## src/rtl/pong_pkg.sv

```systemverilog
// Shared VGA 640x480@60 timing constants, static object bounds and colours for the pong display.
package pong_pkg;

    localparam int unsigned CW      = 10;
    localparam int unsigned RGB_W   = 12;
    localparam int unsigned DIV_W   = 2;
    localparam int unsigned DIV_MAX = 3;

    localparam int unsigned H_DISP  = 640;
    localparam int unsigned H_FP    = 16;
    localparam int unsigned H_SYNC  = 96;
    localparam int unsigned H_BP    = 48;
    localparam int unsigned H_TOTAL = H_DISP + H_FP + H_SYNC + H_BP;
    localparam int unsigned H_SYNC_START = H_DISP + H_FP;
    localparam int unsigned H_SYNC_END   = H_SYNC_START + H_SYNC - 1;

    localparam int unsigned V_DISP  = 480;
    localparam int unsigned V_FP    = 10;
    localparam int unsigned V_SYNC  = 2;
    localparam int unsigned V_BP    = 33;
    localparam int unsigned V_TOTAL = V_DISP + V_FP + V_SYNC + V_BP;
    localparam int unsigned V_SYNC_START = V_DISP + V_FP;
    localparam int unsigned V_SYNC_END   = V_SYNC_START + V_SYNC - 1;

    localparam int unsigned WALL_X_L = 32;
    localparam int unsigned WALL_X_R = 35;

    localparam int unsigned PAD_X_L = 600;
    localparam int unsigned PAD_X_R = 603;
    localparam int unsigned PAD_Y_T = 204;
    localparam int unsigned PAD_Y_B = 276;

    localparam int unsigned BALL_X_L = 580;
    localparam int unsigned BALL_X_R = 588;
    localparam int unsigned BALL_Y_T = 238;
    localparam int unsigned BALL_Y_B = 246;

    typedef logic [RGB_W-1:0] rgb_t;

    localparam rgb_t BG_RGB   = 12'h000;
    localparam rgb_t WALL_RGB = 12'h070;
    localparam rgb_t PAD_RGB  = 12'h770;
    localparam rgb_t BALL_RGB = 12'hF0F;

    typedef struct packed {
        logic hsync;
        logic vsync;
        logic video_on;
    } sync_t;

    // Inclusive range test on a pixel coordinate.
    function automatic logic in_range(input logic [CW-1:0] v,
                                      input int unsigned lo,
                                      input int unsigned hi);
        return (v >= CW'(lo)) && (v <= CW'(hi));
    endfunction

endpackage

```

## src/rtl/vga_sync.sv

```systemverilog
// Pixel-tick divider, horizontal/vertical counters and combinational sync/video_on decode.
module vga_sync
    import pong_pkg::*;
(
    input  logic          clk,
    input  logic          rst,
    output logic [CW-1:0] pixel_x,
    output logic [CW-1:0] pixel_y,
    output sync_t         sync_c
);

    logic [DIV_W-1:0] div_q;
    logic [CW-1:0]    x_q;
    logic [CW-1:0]    y_q;
    logic [CW-1:0]    x_d;
    logic [CW-1:0]    y_d;
    logic             tick_c;

    assign tick_c  = (div_q == DIV_W'(DIV_MAX));
    assign pixel_x = x_q;
    assign pixel_y = y_q;

    // Counters advance once per tick; pixel_y moves only on the pixel_x wrap.
    always_comb begin
        x_d = x_q;
        y_d = y_q;
        if (tick_c) begin
            if (x_q == CW'(H_TOTAL - 1)) begin
                x_d = '0;
                y_d = (y_q == CW'(V_TOTAL - 1)) ? '0 : y_q + CW'(1);
            end else begin
                x_d = x_q + CW'(1);
            end
        end
    end

    always_ff @(posedge clk) begin
        if (!rst) begin
            div_q <= '0;
            x_q   <= '0;
            y_q   <= '0;
        end else begin
            div_q <= div_q + DIV_W'(1);
            x_q   <= x_d;
            y_q   <= y_d;
        end
    end

    always_comb begin
        sync_c          = '0;
        sync_c.hsync    = !in_range(x_q, H_SYNC_START, H_SYNC_END);
        sync_c.vsync    = !in_range(y_q, V_SYNC_START, V_SYNC_END);
        sync_c.video_on = (x_q < CW'(H_DISP)) && (y_q < CW'(V_DISP));
    end

endmodule

```

## src/rtl/pong_top.sv

```systemverilog
// Static pong screen: wall, paddle and optional ball (PONG_BALL_EN) over VGA 640x480 timing.
module pong_top
    import pong_pkg::*;
(
    input  logic             clk,
    input  logic             rst,
    output logic             hsync,
    output logic             vsync,
    output logic [RGB_W-1:0] rgb
);

    logic [CW-1:0] pixel_x;
    logic [CW-1:0] pixel_y;
    sync_t         sync_c;
    logic          wall_c;
    logic          pad_c;
    logic          ball_c;
    rgb_t          rgb_c;

    vga_sync u_sync (
        .clk     (clk),
        .rst     (rst),
        .pixel_x (pixel_x),
        .pixel_y (pixel_y),
        .sync_c  (sync_c)
    );

    assign wall_c = in_range(pixel_x, WALL_X_L, WALL_X_R);
    assign pad_c  = in_range(pixel_x, PAD_X_L, PAD_X_R) && in_range(pixel_y, PAD_Y_T, PAD_Y_B);

`ifdef PONG_BALL_EN
    assign ball_c = in_range(pixel_x, BALL_X_L, BALL_X_R) && in_range(pixel_y, BALL_Y_T, BALL_Y_B);
`else
    assign ball_c = 1'b0;
`endif

    // Object priority: wall over paddle over ball; blanked outside the display area.
    always_comb begin
        rgb_c = BG_RGB;
        if (sync_c.video_on) begin
            if (wall_c) begin
                rgb_c = WALL_RGB;
            end else if (pad_c) begin
                rgb_c = PAD_RGB;
            end else if (ball_c) begin
                rgb_c = BALL_RGB;
            end
        end
    end

    always_ff @(posedge clk) begin
        if (!rst) begin
            hsync <= 1'b1;
            vsync <= 1'b1;
            rgb   <= BG_RGB;
        end else begin
            hsync <= sync_c.hsync;
            vsync <= sync_c.vsync;
            rgb   <= rgb_c;
        end
    end

endmodule

```

## config.mk

```make
export PLATFORM = asap7
export DESIGN_NAME = pong_top
export DESIGN_NICKNAME = d
export VERILOG_FILES = /design/src/rtl/pong_pkg.sv /design/src/rtl/vga_sync.sv /design/src/rtl/pong_top.sv
export SDC_FILE = /design/constraint.sdc
export NUM_CORES = 1
export LEC_CHECK = 0
export ABC_CLOCK_PERIOD_IN_PS = 590
export BUFFER_PORTS_ARGS = -buffer_cell BUFx3_ASAP7_75t_R
export CAP_MARGIN = 20
export CORE_ASPECT_RATIO = 1.5
export CORE_UTILIZATION = 35
export CORNER = TC
export DETAILED_ROUTE_END_ITERATION = 8
export GPL_ROUTABILITY_DRIVEN = 0
export SYNTH_ARGS = -nofsm -noshare
export SYNTH_HDL_FRONTEND = slang
export SYNTH_SLANG_ARGS = --single-unit
export TNS_END_PERCENT = 10
```

## constraint.sdc

```tcl
# times in ps, capacitances in fF
create_clock -name clk -period 590 [get_ports clk]
set_clock_uncertainty 10 [all_clocks]
set_input_delay 177 -clock clk [delete_from_list [all_inputs] [get_ports clk]]
set_output_delay 177 -clock clk [all_outputs]
set_load 1 [all_outputs]
```

==> impl_metrics.toml, run 1 <==
[placement]
portBuffers = 9
dp_cells = 247
dp_hpwl_um = 298
placed_cell_area_um2 = 23.9

[routing]
firstDrtPassIters = 2
viasPerCell = 6.02
wl_m2_um = 152
vias = 1511
wire_per_inst_um = 1.61
drc = 0
drt_iter0_drc = 53
wl_m3_um = 222
m4_length_um = 17
ant_nets = 0
routed_wl_um = 403

[cts]
tritoncts = "built"
cts_buffers = 3
h-tree-depth = 1
clk_latency_ps = 54
clockBufferDepth = 2
cts_resized = 0
cts_root_buffer = "BUFx2"
cts_setup_buffers = 0
path_clk_slew_ps = 49
clkSinkCount = 26
cts_hold_buf = 0

[timing]
rsz0062_at_grt = "false"
maxSlewHeadroom_pct = 66.7
finalSetupViolations = 0
final.period_utilization_pct = 56.4
final_max_slew_viol_count = 0
max_freq_mhz = 3010
tightestPinTransition_ps = 106
min_period_ps = 332
hold_viol = 0
setup_tns_ps = 0

[setup_path]
cp.buffers_inverters = 2
cp.arrival_ps = 145
max_stage_delay_ps = 57
path_class = "reg2out"
critical_path.max_fanout = 3
r2r_start = "u_sync.pixel_x[0]"
crit-reg2reg-capture = "u_sync.pixel_y[3]"
cp_cell_sequence = "INVx1 > BUFx3"
critical_path.top_delay_family = "flip-flops"
worstRegToRegCells = 4
cpMaxStageDelayCell = "DFFHQNx1"
critPathRequiredTime_ps = 403
critPathCaptureType = "output port"
start_kind = "flop"
rrSetupSlack_ps = 283

[synth]
ys_types = 31
synth_cells = 189
netlist.area_leader.share_pct = 32.9
synth_area_leaders = "DFFHQNx1 (33%), BUFx2 (7.6%), AND3x1 (6.1%), OR4x1 (4.9%), AO31x2 (4.1%)"
synth_area_um2 = 23.0
synth_seq_cells = 26
ys.flop_type = "DFFHQNx1"
synthTopCellsByCount = "DFFHQNx1 (26), BUFx2 (24), INVx1 (19)"
syn_area_per_cell_um2 = 0.122
async_flop_share_pct = 0
synth_top_cell_by_area = "DFFHQNx1"
synthMostInstantiatedCell = "DFFHQNx1"
yosysWarningCount = 1
yosysSeqAreaShare_pct = 32.9

[layout]
final_area_um2 = 24.2
num_antenna_cells = 0
n_fill_cell = 322
fin_nets = 182
area_delta_synth_final_pct = 5.00
fin_cells = 251
drive_gt1_share_pct = 24.0

[run_status]
run_status = "complete, no violations"

[floorplan]
num_rows = 36
core-area_um2 = 64.0
dieArea_um2 = 103
io_pins = 16
dieWidth_um = 8.62
die_y_um = 11.9
initial_core_util_pct = 36.0

[pwr]
internal_power_w = 0.0000598
power_switching_share_pct = 24.1
p_seq_share_pct = 67.1
p_comb_share_pct = 4.1
power_frac_clock_pct = 28.7
p_leak_nw = 20.3
vdd_drop_max_uv = 698
p_per_area_nw_per_um2 = 3260
power.net_switching_w = 0.0000190

[global_route]
grt_max_degree = 22
grt_pass1_wl_um = 660
grt-ovfl-total = 0
track_usage_pct = 5.01
grt_pass1_vias = 1435

[run]
cap_violations = 0

[hold_path]
hold-path-cell-count = 2
worstHoldStart = "u_sync.pixel_x[2]"
whs_endpoint = "u_sync.pixel_x[2]"
hold_path.class = "reg2reg"
==> metal layers <==
| metal | vias to the layer above | global-route usage [%] | share of wire, % |
|---|---|---|---|
| M7 | - | 0 | 0 |
| M6 | 0 | 0 | 0 |
| M5 | 0 | 1.77 | 2.7 |
| M4 | 14 | 1.10 | 4.2 |
| M3 | 55 | 11.6 | 55 |
| M2 | 812 | 9.67 | 38 |
| M1 | 630 | - | - |
==> how the worst max path moves through the flow <==
stage	startpoint	to	slack [ps]	depth (start not counted)
global placement	rst	u_sync.pixel_y[6]	261	4
floorplan	rst	u_sync.pixel_y[8]	287	4
finish	rgb[9]	rgb[9]	258	2
global route	rgb[9]	rgb[9]	251	2
detailed placement	rst	u_sync.pixel_y[7]	260	4
CTS	rgb[9]	rgb[9]	256	2
==> logic make-up (layout without fill, tap and decap cells) <==
group,Yosys count,in the layout,share of synthesized area [%]
DFF,26,26,32.9
other,1,6,0.190
xor gates and xnor gates,3,3,2.09
and+or+nand+nor,89,89,38.2
AOI/OAI and AO/OA,23,23,13.2
buffers and inverters,47,32,13.4
==> power by group through the flow <==
stage          registers [W]  clock network [W]   logic [W]
6_report           0.0000529          0.0000227  0.00000325
5_1_grt            0.0000530          0.0000243  0.00000345
4_1_cts            0.0000529          0.0000232  0.00000325
3_5_place_dp       0.0000554                  0  0.00000323
3_3_place_gp       0.0000554                  0  0.00000323
2_1_floorplan      0.0000553                  0  0.00000362
==> registers in the layout (all words and copies together), names as in the netlist <==
name and count:
u_sync.pixel_x 10, u_sync.pixel_y 10, rgb 2, u_sync.div_q 2, hsync 1, vsync 1
==> cell type report <==
cell class	count	area (um^2)	area share, %
tie cells	6	0.262	1.09
clock inverters	1	0.0729	0.302
inverters	19	0.831	3.44
repair buffers	9	0.787	3.26
well taps	72	2.10	8.69
multi-input cells	115	12.3	51.0
clock buffers	3	0.219	0.905
flip-flops and latches	26	7.58	31.4
==> placed cells by master, fill, tap and decap left out <==
master     n
DFFHQNx1  26
OA31x2     1
INVx3      1
AO21x1     7
AND4x1     7
OAI21x1    5
XOR2x2     1
AND3x1    16
BUFx2      3
OR3x1      8
OR3x2      1
TIELOx1    6
OR4x2      1
XNOR2x2    2
OR5x1      5
OA222x2    1
NOR3x1     3
BUFx3      9
OA21x2     4
AND2x2     8
OR2x2      4
AO31x2     4
OR4x1     11
NAND3x1    1
NOR2x1     7
INVx1     19
AND5x1     6
NAND2x1    9
OR5x2      2
OA211x2    1
==> per-stage QoR <==
step | total power, W | hold WS (ps) | utilization, % | setup slack [ps]
after floorplan | 0.0000589 | 58.9 | - | 287
after global placement | 0.0000586 | 63.9 | 37.3 | 261
after detailed placement | 0.0000586 | 64.5 | 37.3 | 260
after CTS | 0.0000794 | 63.2 | 37.8 | 256
after global routing | 0.0000808 | 66.3 | 37.8 | 251
final | 0.0000788 | 63.0 | 37.8 | 258
==> worst min-delay path, cell delays in order (launching register included) <==
cell	delay (ps)
DFFHQNx1	68
NAND2x1	12
AND3x1	15
No activity file was read; power rests on OpenSTA's default activity.
==> inputs of run 2 (changes only) <==
--- a/config.mk
+++ b/config.mk
@@ -5,7 +5,8 @@
 export SDC_FILE = /design/constraint.sdc
 export NUM_CORES = 1
 export LEC_CHECK = 0
-export ABC_CLOCK_PERIOD_IN_PS = 590
+export ABC_AREA = 1
+export ABC_CLOCK_PERIOD_IN_PS = 280
 export BUFFER_PORTS_ARGS = -buffer_cell BUFx3_ASAP7_75t_R
 export CAP_MARGIN = 20
 export CORE_ASPECT_RATIO = 1.5
==> constraint.sdc (replaced) <==
# times in ps, capacitances in fF
create_clock -name clk -period 280 [get_ports clk]
set_clock_uncertainty 10 [all_clocks]
set_input_delay 84 -clock clk [delete_from_list [all_inputs] [get_ports clk]]
set_output_delay 84 -clock clk [all_outputs]
set_load 1 [all_outputs]
==> run 2 against run 1 <==
Count of clock-buffer cells in the layout is the same. Total power is 110% higher. Cell count grew 14%. Register-to-register slack worse by 250 ps. Non-clock buffer count is 4 higher. Synthesized cell count rose by 7.9%.
==> impl_metrics.toml, run 2 <==
[floorplan]
core-area_um2 = 66.9
die_y_um = 12.1
dieArea_um2 = 106
io_pins = 16
dieWidth_um = 8.74
num_rows = 37
initial_core_util_pct = 35.7

[synth]
netlist.area_leader.share_pct = 31.7
synth_top_cell_by_area = "DFFHQNx1"
synth_fa_ha_area_share_pct = 0
async_flop_share_pct = 0
synth_compound_area_share_pct = 16.8
synth_xor_area_share_pct = 2.01
synth_cells = 204
synth_seq_cells = 26
synth_comb_area_leader = "simple AND/OR/NAND/NOR gates"
synth_area_um2 = 23.9
yosysSeqAreaShare_pct = 31.7
yosysWarningCount = 1
synthTopCellsByCount = "INVx1 (29), DFFHQNx1 (26), NOR2x1 (23)"
synth_area_leaders = "DFFHQNx1 (32%), NOR2x1 (8.4%), NAND2x1 (8.1%), AOI21x1 (5.9%), INVx1 (5.3%)"
ys_types = 31
synth-simple-area-share_pct = 39.0
syn_area_per_cell_um2 = 0.117
ys.flop_type = "DFFHQNx1"
synthMostInstantiatedCell = "INVx1"

[timing]
hold_viol = 0
setup_tns_ps = 0
final.period_utilization_pct = 89.6
rsz0062_at_grt = "false"
finalSetupViolations = 0
final_max_slew_viol_count = 0
maxSlewHeadroom_pct = 80.1
tightestPinTransition_ps = 63.6
max_freq_mhz = 3980
min_period_ps = 251

[global_route]
top_usage_layer = "M3"
track_usage_pct = 4.65
grt_util_m3_pct = 10.8
grt_max_degree = 14
grt_pass1_wl_um = 645
grt_pass1_vias = 1549
grt-ovfl-total = 0
m2_usage_pct = 8.80
global_route.usage.m4_pct = 0.855

[cts]
clk_latency_ps = 51
cts_resized = 0
h-tree-depth = 1
clkSinkCount = 26
tritoncts = "built"
cts_setup_buffers = 0
clockBufferDepth = 2
cts_root_buffer = "BUFx2"
cts_hold_buf = 0
cts_buffers = 3
path_clk_slew_ps = 45

[setup_path]
critical_path.max_fanout = 7
critical_path.top_delay_family = "simple AND/OR/NAND/NOR gates"
crit_start = "u_sync.pixel_x[9]"
max_stage_delay_ps = 81
start_kind = "flop"
cp.arrival_ps = 286
cp.depth = 8
cpMaxStageDelayCell = "DFFHQNx1"
r2r_start = "u_sync.pixel_x[9]"
cp.buffers_inverters = 1
rrSetupSlack_ps = 29
critPathRequiredTime_ps = 315
worstRegToRegCells = 8
crit-reg2reg-capture = "u_sync.pixel_y[3]"
critPathCaptureType = "flop"
cpMostUsedCell = "NOR2x2"
cp_cell_sequence = "INVx4 > NAND2x2 > NOR2x2 > NAND2x2 > NOR2x2 > AND3x2 > NOR2x2 > NOR2x2"
crit_end = "u_sync.pixel_y[3]"
path_class = "reg2reg"

[routing]
ant_nets = 0
drc = 0
viasPerCell = 5.26
vias = 1504
wire_per_inst_um = 1.31
drt_iter0_drc = 24
firstDrtPassIters = 4
routed_wl_um = 376

[pwr]
p_leak_nw = 23.5
vdd_drop_max_uv = 1410
p_per_area_nw_per_um2 = 6070

[placement]
placed_cell_area_um2 = 26.4
dp_cells = 283
dp_hpwl_um = 313
portBuffers = 9

[layout]
final_cell_mix = "INVx1 (29), DFFHQNx1 (26), NOR2x1 (23), NAND2x1 (22), BUFx3 (13)"
fin_nets = 216
drive_gt1_share_pct = 23.6
final_area_um2 = 26.7
fin_cells = 286
area_delta_synth_final_pct = 11.6
seqCellArea_um2 = 7.58
num_antenna_cells = 0
final_common_cell = "INVx1"
fin_util_pct = 39.8
multi_input_area_um2 = 13.8
n_fill_cell = 358

[run_status]
run_status = "complete, no violations"

[run]
cap_violations = 0

[hold_path]
hold_path.class = "in2reg"
## run 2: routing by layer
layer	routed length [um]	share of wire (%)	up-vias
M1	-	-	653
M2	136	36	786
M3	208	55	56
M4	21	5.6	9
M5	10	2.7	0
M6	0	0	0
M7	0	0	-
## run 2: cells by family (layout without fill, tap and decap cells)
| logic type | count (synthesis) | count (layout) |
|---|---|---|
| DFF | 26 | 26 |
| AOI/OAI and AO/OA | 38 | 38 |
| and+or+nand+nor | 91 | 91 |
| xor gates and xnor gates | 3 | 3 |
| buffers and inverters | 45 | 48 |
| other | 1 | 6 |
## run 2: report_power, final
| group | switching, W | internal [W] | total, W |
|---|---|---|---|
| Combinational | 0.00000549 | 0.00000283 | 0.00000834 |
| Sequential | 0.000000680 | 0.000110 | 0.000110 |
| Clock | 0.0000318 | 0.0000113 | 0.0000431 |
| Total | 0.0000380 | 0.000124 | 0.000162 |
## run 2: layout make-up
type                       count  area share [%]
multi-input combinational    132            51.8
sequential                    26            28.4
tap                           74            8.10
inverter                      32            5.58
timing repair buffer          13            4.27
tie                            6           0.985
clock buffer                   3           0.821
## run 2: worst min-delay path by stage
stage	from	to	cells past startpoint	slack, ps
floorplan	u_sync.div_q[0]	u_sync.div_q[0]	1	55
global placement	u_sync.div_q[0]	u_sync.div_q[0]	1	57
detailed placement	u_sync.div_q[0]	u_sync.div_q[0]	1	58
CTS	rst	u_sync.pixel_y[4]	3	45
global route	rst	u_sync.pixel_x[7]	2	44
finish	rst	u_sync.pixel_x[7]	2	45
## run 2: through the flow
step / worst slack [ps] / hold slack, ps / total power [W]
floorplan: 38.8 / 55.2 / 0.000124
global placement: 28.8 / 56.9 / 0.000124
detailed placement: 27.8 / 57.7 / 0.000124
CTS: 28.5 / 45.0 / 0.000164
global route: 19.3 / 43.8 / 0.000167
finish: 29.0 / 45.3 / 0.000162
==> inputs of run 3 (changes only) <==
--- a/config.mk
+++ b/config.mk
@@ -6,7 +6,7 @@
 export NUM_CORES = 1
 export LEC_CHECK = 0
 export ABC_AREA = 1
-export ABC_CLOCK_PERIOD_IN_PS = 280
+export ABC_CLOCK_PERIOD_IN_PS = 290
 export BUFFER_PORTS_ARGS = -buffer_cell BUFx3_ASAP7_75t_R
 export CAP_MARGIN = 20
 export CORE_ASPECT_RATIO = 1.5
@@ -14,6 +14,7 @@
 export CORNER = TC
 export DETAILED_ROUTE_END_ITERATION = 8
 export GPL_ROUTABILITY_DRIVEN = 0
+export PLACE_DENSITY = 0.56
 export SYNTH_ARGS = -nofsm -noshare
 export SYNTH_HDL_FRONTEND = slang
 export SYNTH_SLANG_ARGS = --single-unit
==> constraint.sdc (replaced) <==
# times in ps, capacitances in fF
create_clock -name clk -period 290 [get_ports clk]
set_clock_uncertainty 10 [all_clocks]
set_input_delay 87 -clock clk [delete_from_list [all_inputs] [get_ports clk]]
set_output_delay 87 -clock clk [all_outputs]
set_load 1 [all_outputs]
==> run 3 against run 2 <==
Core utilization down 0.13 points. Combinational power shrank 3.1%. Flip-flop and latch count did not move. Hold slack improved by 3.6 ps. Critical endpoint is now u_sync.pixel_y[6]. Clock power decreased by 4%. Routed wire length rose by 1.3%.
==> impl_metrics.toml, run 3 (same netlist as run 2, synthesis figures left out) <==
[timing]
tightestPinTransition_ps = 65.1
min_period_ps = 255
rsz0062_at_grt = "false"
final.period_utilization_pct = 88.1
max_freq_mhz = 3920
holdWs_ps = 48.9
maxSlewHeadroom_pct = 79.7
final_max_slew_viol_count = 0
setup_tns_ps = 0
hold_viol = 0
finalWorstSetupSlack_ps = 34.6
finalSetupViolations = 0

[layout]
fin_util_pct = 39.7
num_antenna_cells = 0
final_common_cell = "INVx1"
area_delta_synth_final_pct = 11.2
fin_nets = 215
drive_gt1_share_pct = 23.2
final_cell_mix = "INVx1 (29), DFFHQNx1 (26), NOR2x1 (23), NAND2x1 (22)"

[pwr]
p_leak_nw = 23.3
p_comb_share_pct = 5.2
power_switching_share_pct = 23.4
p_seq_share_pct = 68.3
vdd_drop_max_uv = 1380
power_frac_clock_pct = 26.5
internal_power_w = 0.000120
p_per_area_nw_per_um2 = 5880
power.net_switching_w = 0.0000365

[global_route]
grt_pass1_vias = 1551
grt_max_degree = 14
grt_pass1_wl_um = 656
grt_util_m3_pct = 11.6
global_route.usage.m4_pct = 1.05
top_usage_layer = "M3"
grt-ovfl-total = 0
m2_usage_pct = 8.51
track_usage_pct = 4.78

[cts]
h-tree-depth = 1
clkSinkCount = 26
cts_buffers = 3
cts_hold_buf = 0
cts_resized = 0
path_clk_slew_ps = 43
clockBufferDepth = 2
tritoncts = "built"
cts_setup_buffers = 0
cts_root_buffer = "BUFx2"
clk_latency_ps = 50

[hold_path]
worstHoldStart = "rst"
hold_path.class = "in2reg"
hold-path-cell-count = 3
whs_endpoint = "u_sync.pixel_y[4]"

[routing]
vias = 1453
wl_m2_um = 135
drt_iter0_drc = 24
ant_nets = 0
drc = 0
wl_m3_um = 219
viasPerCell = 5.10
firstDrtPassIters = 3
m4_length_um = 18
routed_wl_um = 381
wire_per_inst_um = 1.34

[setup_path]
cp.arrival_ps = 281
critPathRequiredTime_ps = 316
crit-reg2reg-capture = "u_sync.pixel_y[6]"
cp_cell_sequence = "NOR2x2 > NAND3x1 > NOR2x1 > XOR2x2 > NAND2x1 > AOI21x1"
max_stage_delay_ps = 81
rrSetupSlack_ps = 35
critical_path.max_fanout = 5
critical_path.top_delay_family = "simple AND/OR/NAND/NOR gates"
r2r_start = "u_sync.pixel_y[0]"
cpMaxStageDelayCell = "DFFHQNx1"
critPathCaptureType = "flop"
cp.buffers_inverters = 0
path_class = "reg2reg"
start_kind = "flop"
crit_start = "u_sync.pixel_y[0]"
worstRegToRegCells = 6

[floorplan]
die_y_um = 12.1
num_rows = 37
core-area_um2 = 66.9
dieWidth_um = 8.74
io_pins = 16
initial_core_util_pct = 35.7
dieArea_um2 = 106

[run]
cap_violations = 0

[run_status]
run_status = "complete, no violations"

[placement]
portBuffers = 9
post-place-ws_ps = 34.9
dp_hpwl_um = 321
## run 3: changes by cell type in the layout (fill, tap and decap cells not counted), sizes merged
cell,before,now
BUF,16,15
## run 3: power groups by stage
stage / Sequential, W / Clock, W / Combinational, W
2_1_floorplan: 0.000112 / 0 / 0.00000842
4_1_cts: 0.000107 / 0.0000429 / 0.00000812
5_1_grt: 0.000107 / 0.0000450 / 0.00000865
3_5_place_dp: 0.000112 / 0 / 0.00000810
6_report: 0.000107 / 0.0000414 / 0.00000808
3_3_place_gp: 0.000112 / 0 / 0.00000812
## run 3: worst min-delay path: stages
cell and delay [ps]:
BUFx3 23, OAI21x1 10, NOR2x1 9
## run 3: worst max-delay path by stage
stage	end	cells after the start
6_report	u_sync.pixel_y[6]	6
4_1_cts	u_sync.pixel_y[6]	6
2_1_floorplan	u_sync.pixel_y[3]	8
3_5_place_dp	u_sync.pixel_y[3]	8
3_3_place_gp	u_sync.pixel_y[3]	8
5_1_grt	u_sync.pixel_x[9]	8
## run 3: per-layer routing
layer / vias to the layer above / share of wire, %
M1: 651 / -
M5: 0 / 1.8
M2: 773 / 35
M6: 0 / 0
M4: 3 / 4.7
M7: - / 0
M3: 26 / 57
## run 3: cell type report
type / count / area, um^2
Fill cell: 372 / 40.3
Multi-Input combinational cell: 132 / 13.8
Sequential cell: 26 / 7.58
Tap cell: 74 / 2.16
Inverter: 32 / 1.49
Timing Repair Buffer: 12 / 1.05
Tie cell: 6 / 0.262
Clock buffer: 3 / 0.219
## run 3: per-stage QoR
stage,cells,instance area (um^2),power [W]
2_1_floorplan,209,24.1,0.000120
3_5_place_dp,282,26.3,0.000120
4_1_cts,285,26.6,0.000158
6_report,285,26.6,0.000156
5_1_grt,285,26.6,0.000160
3_3_place_gp,282,26.3,0.000120
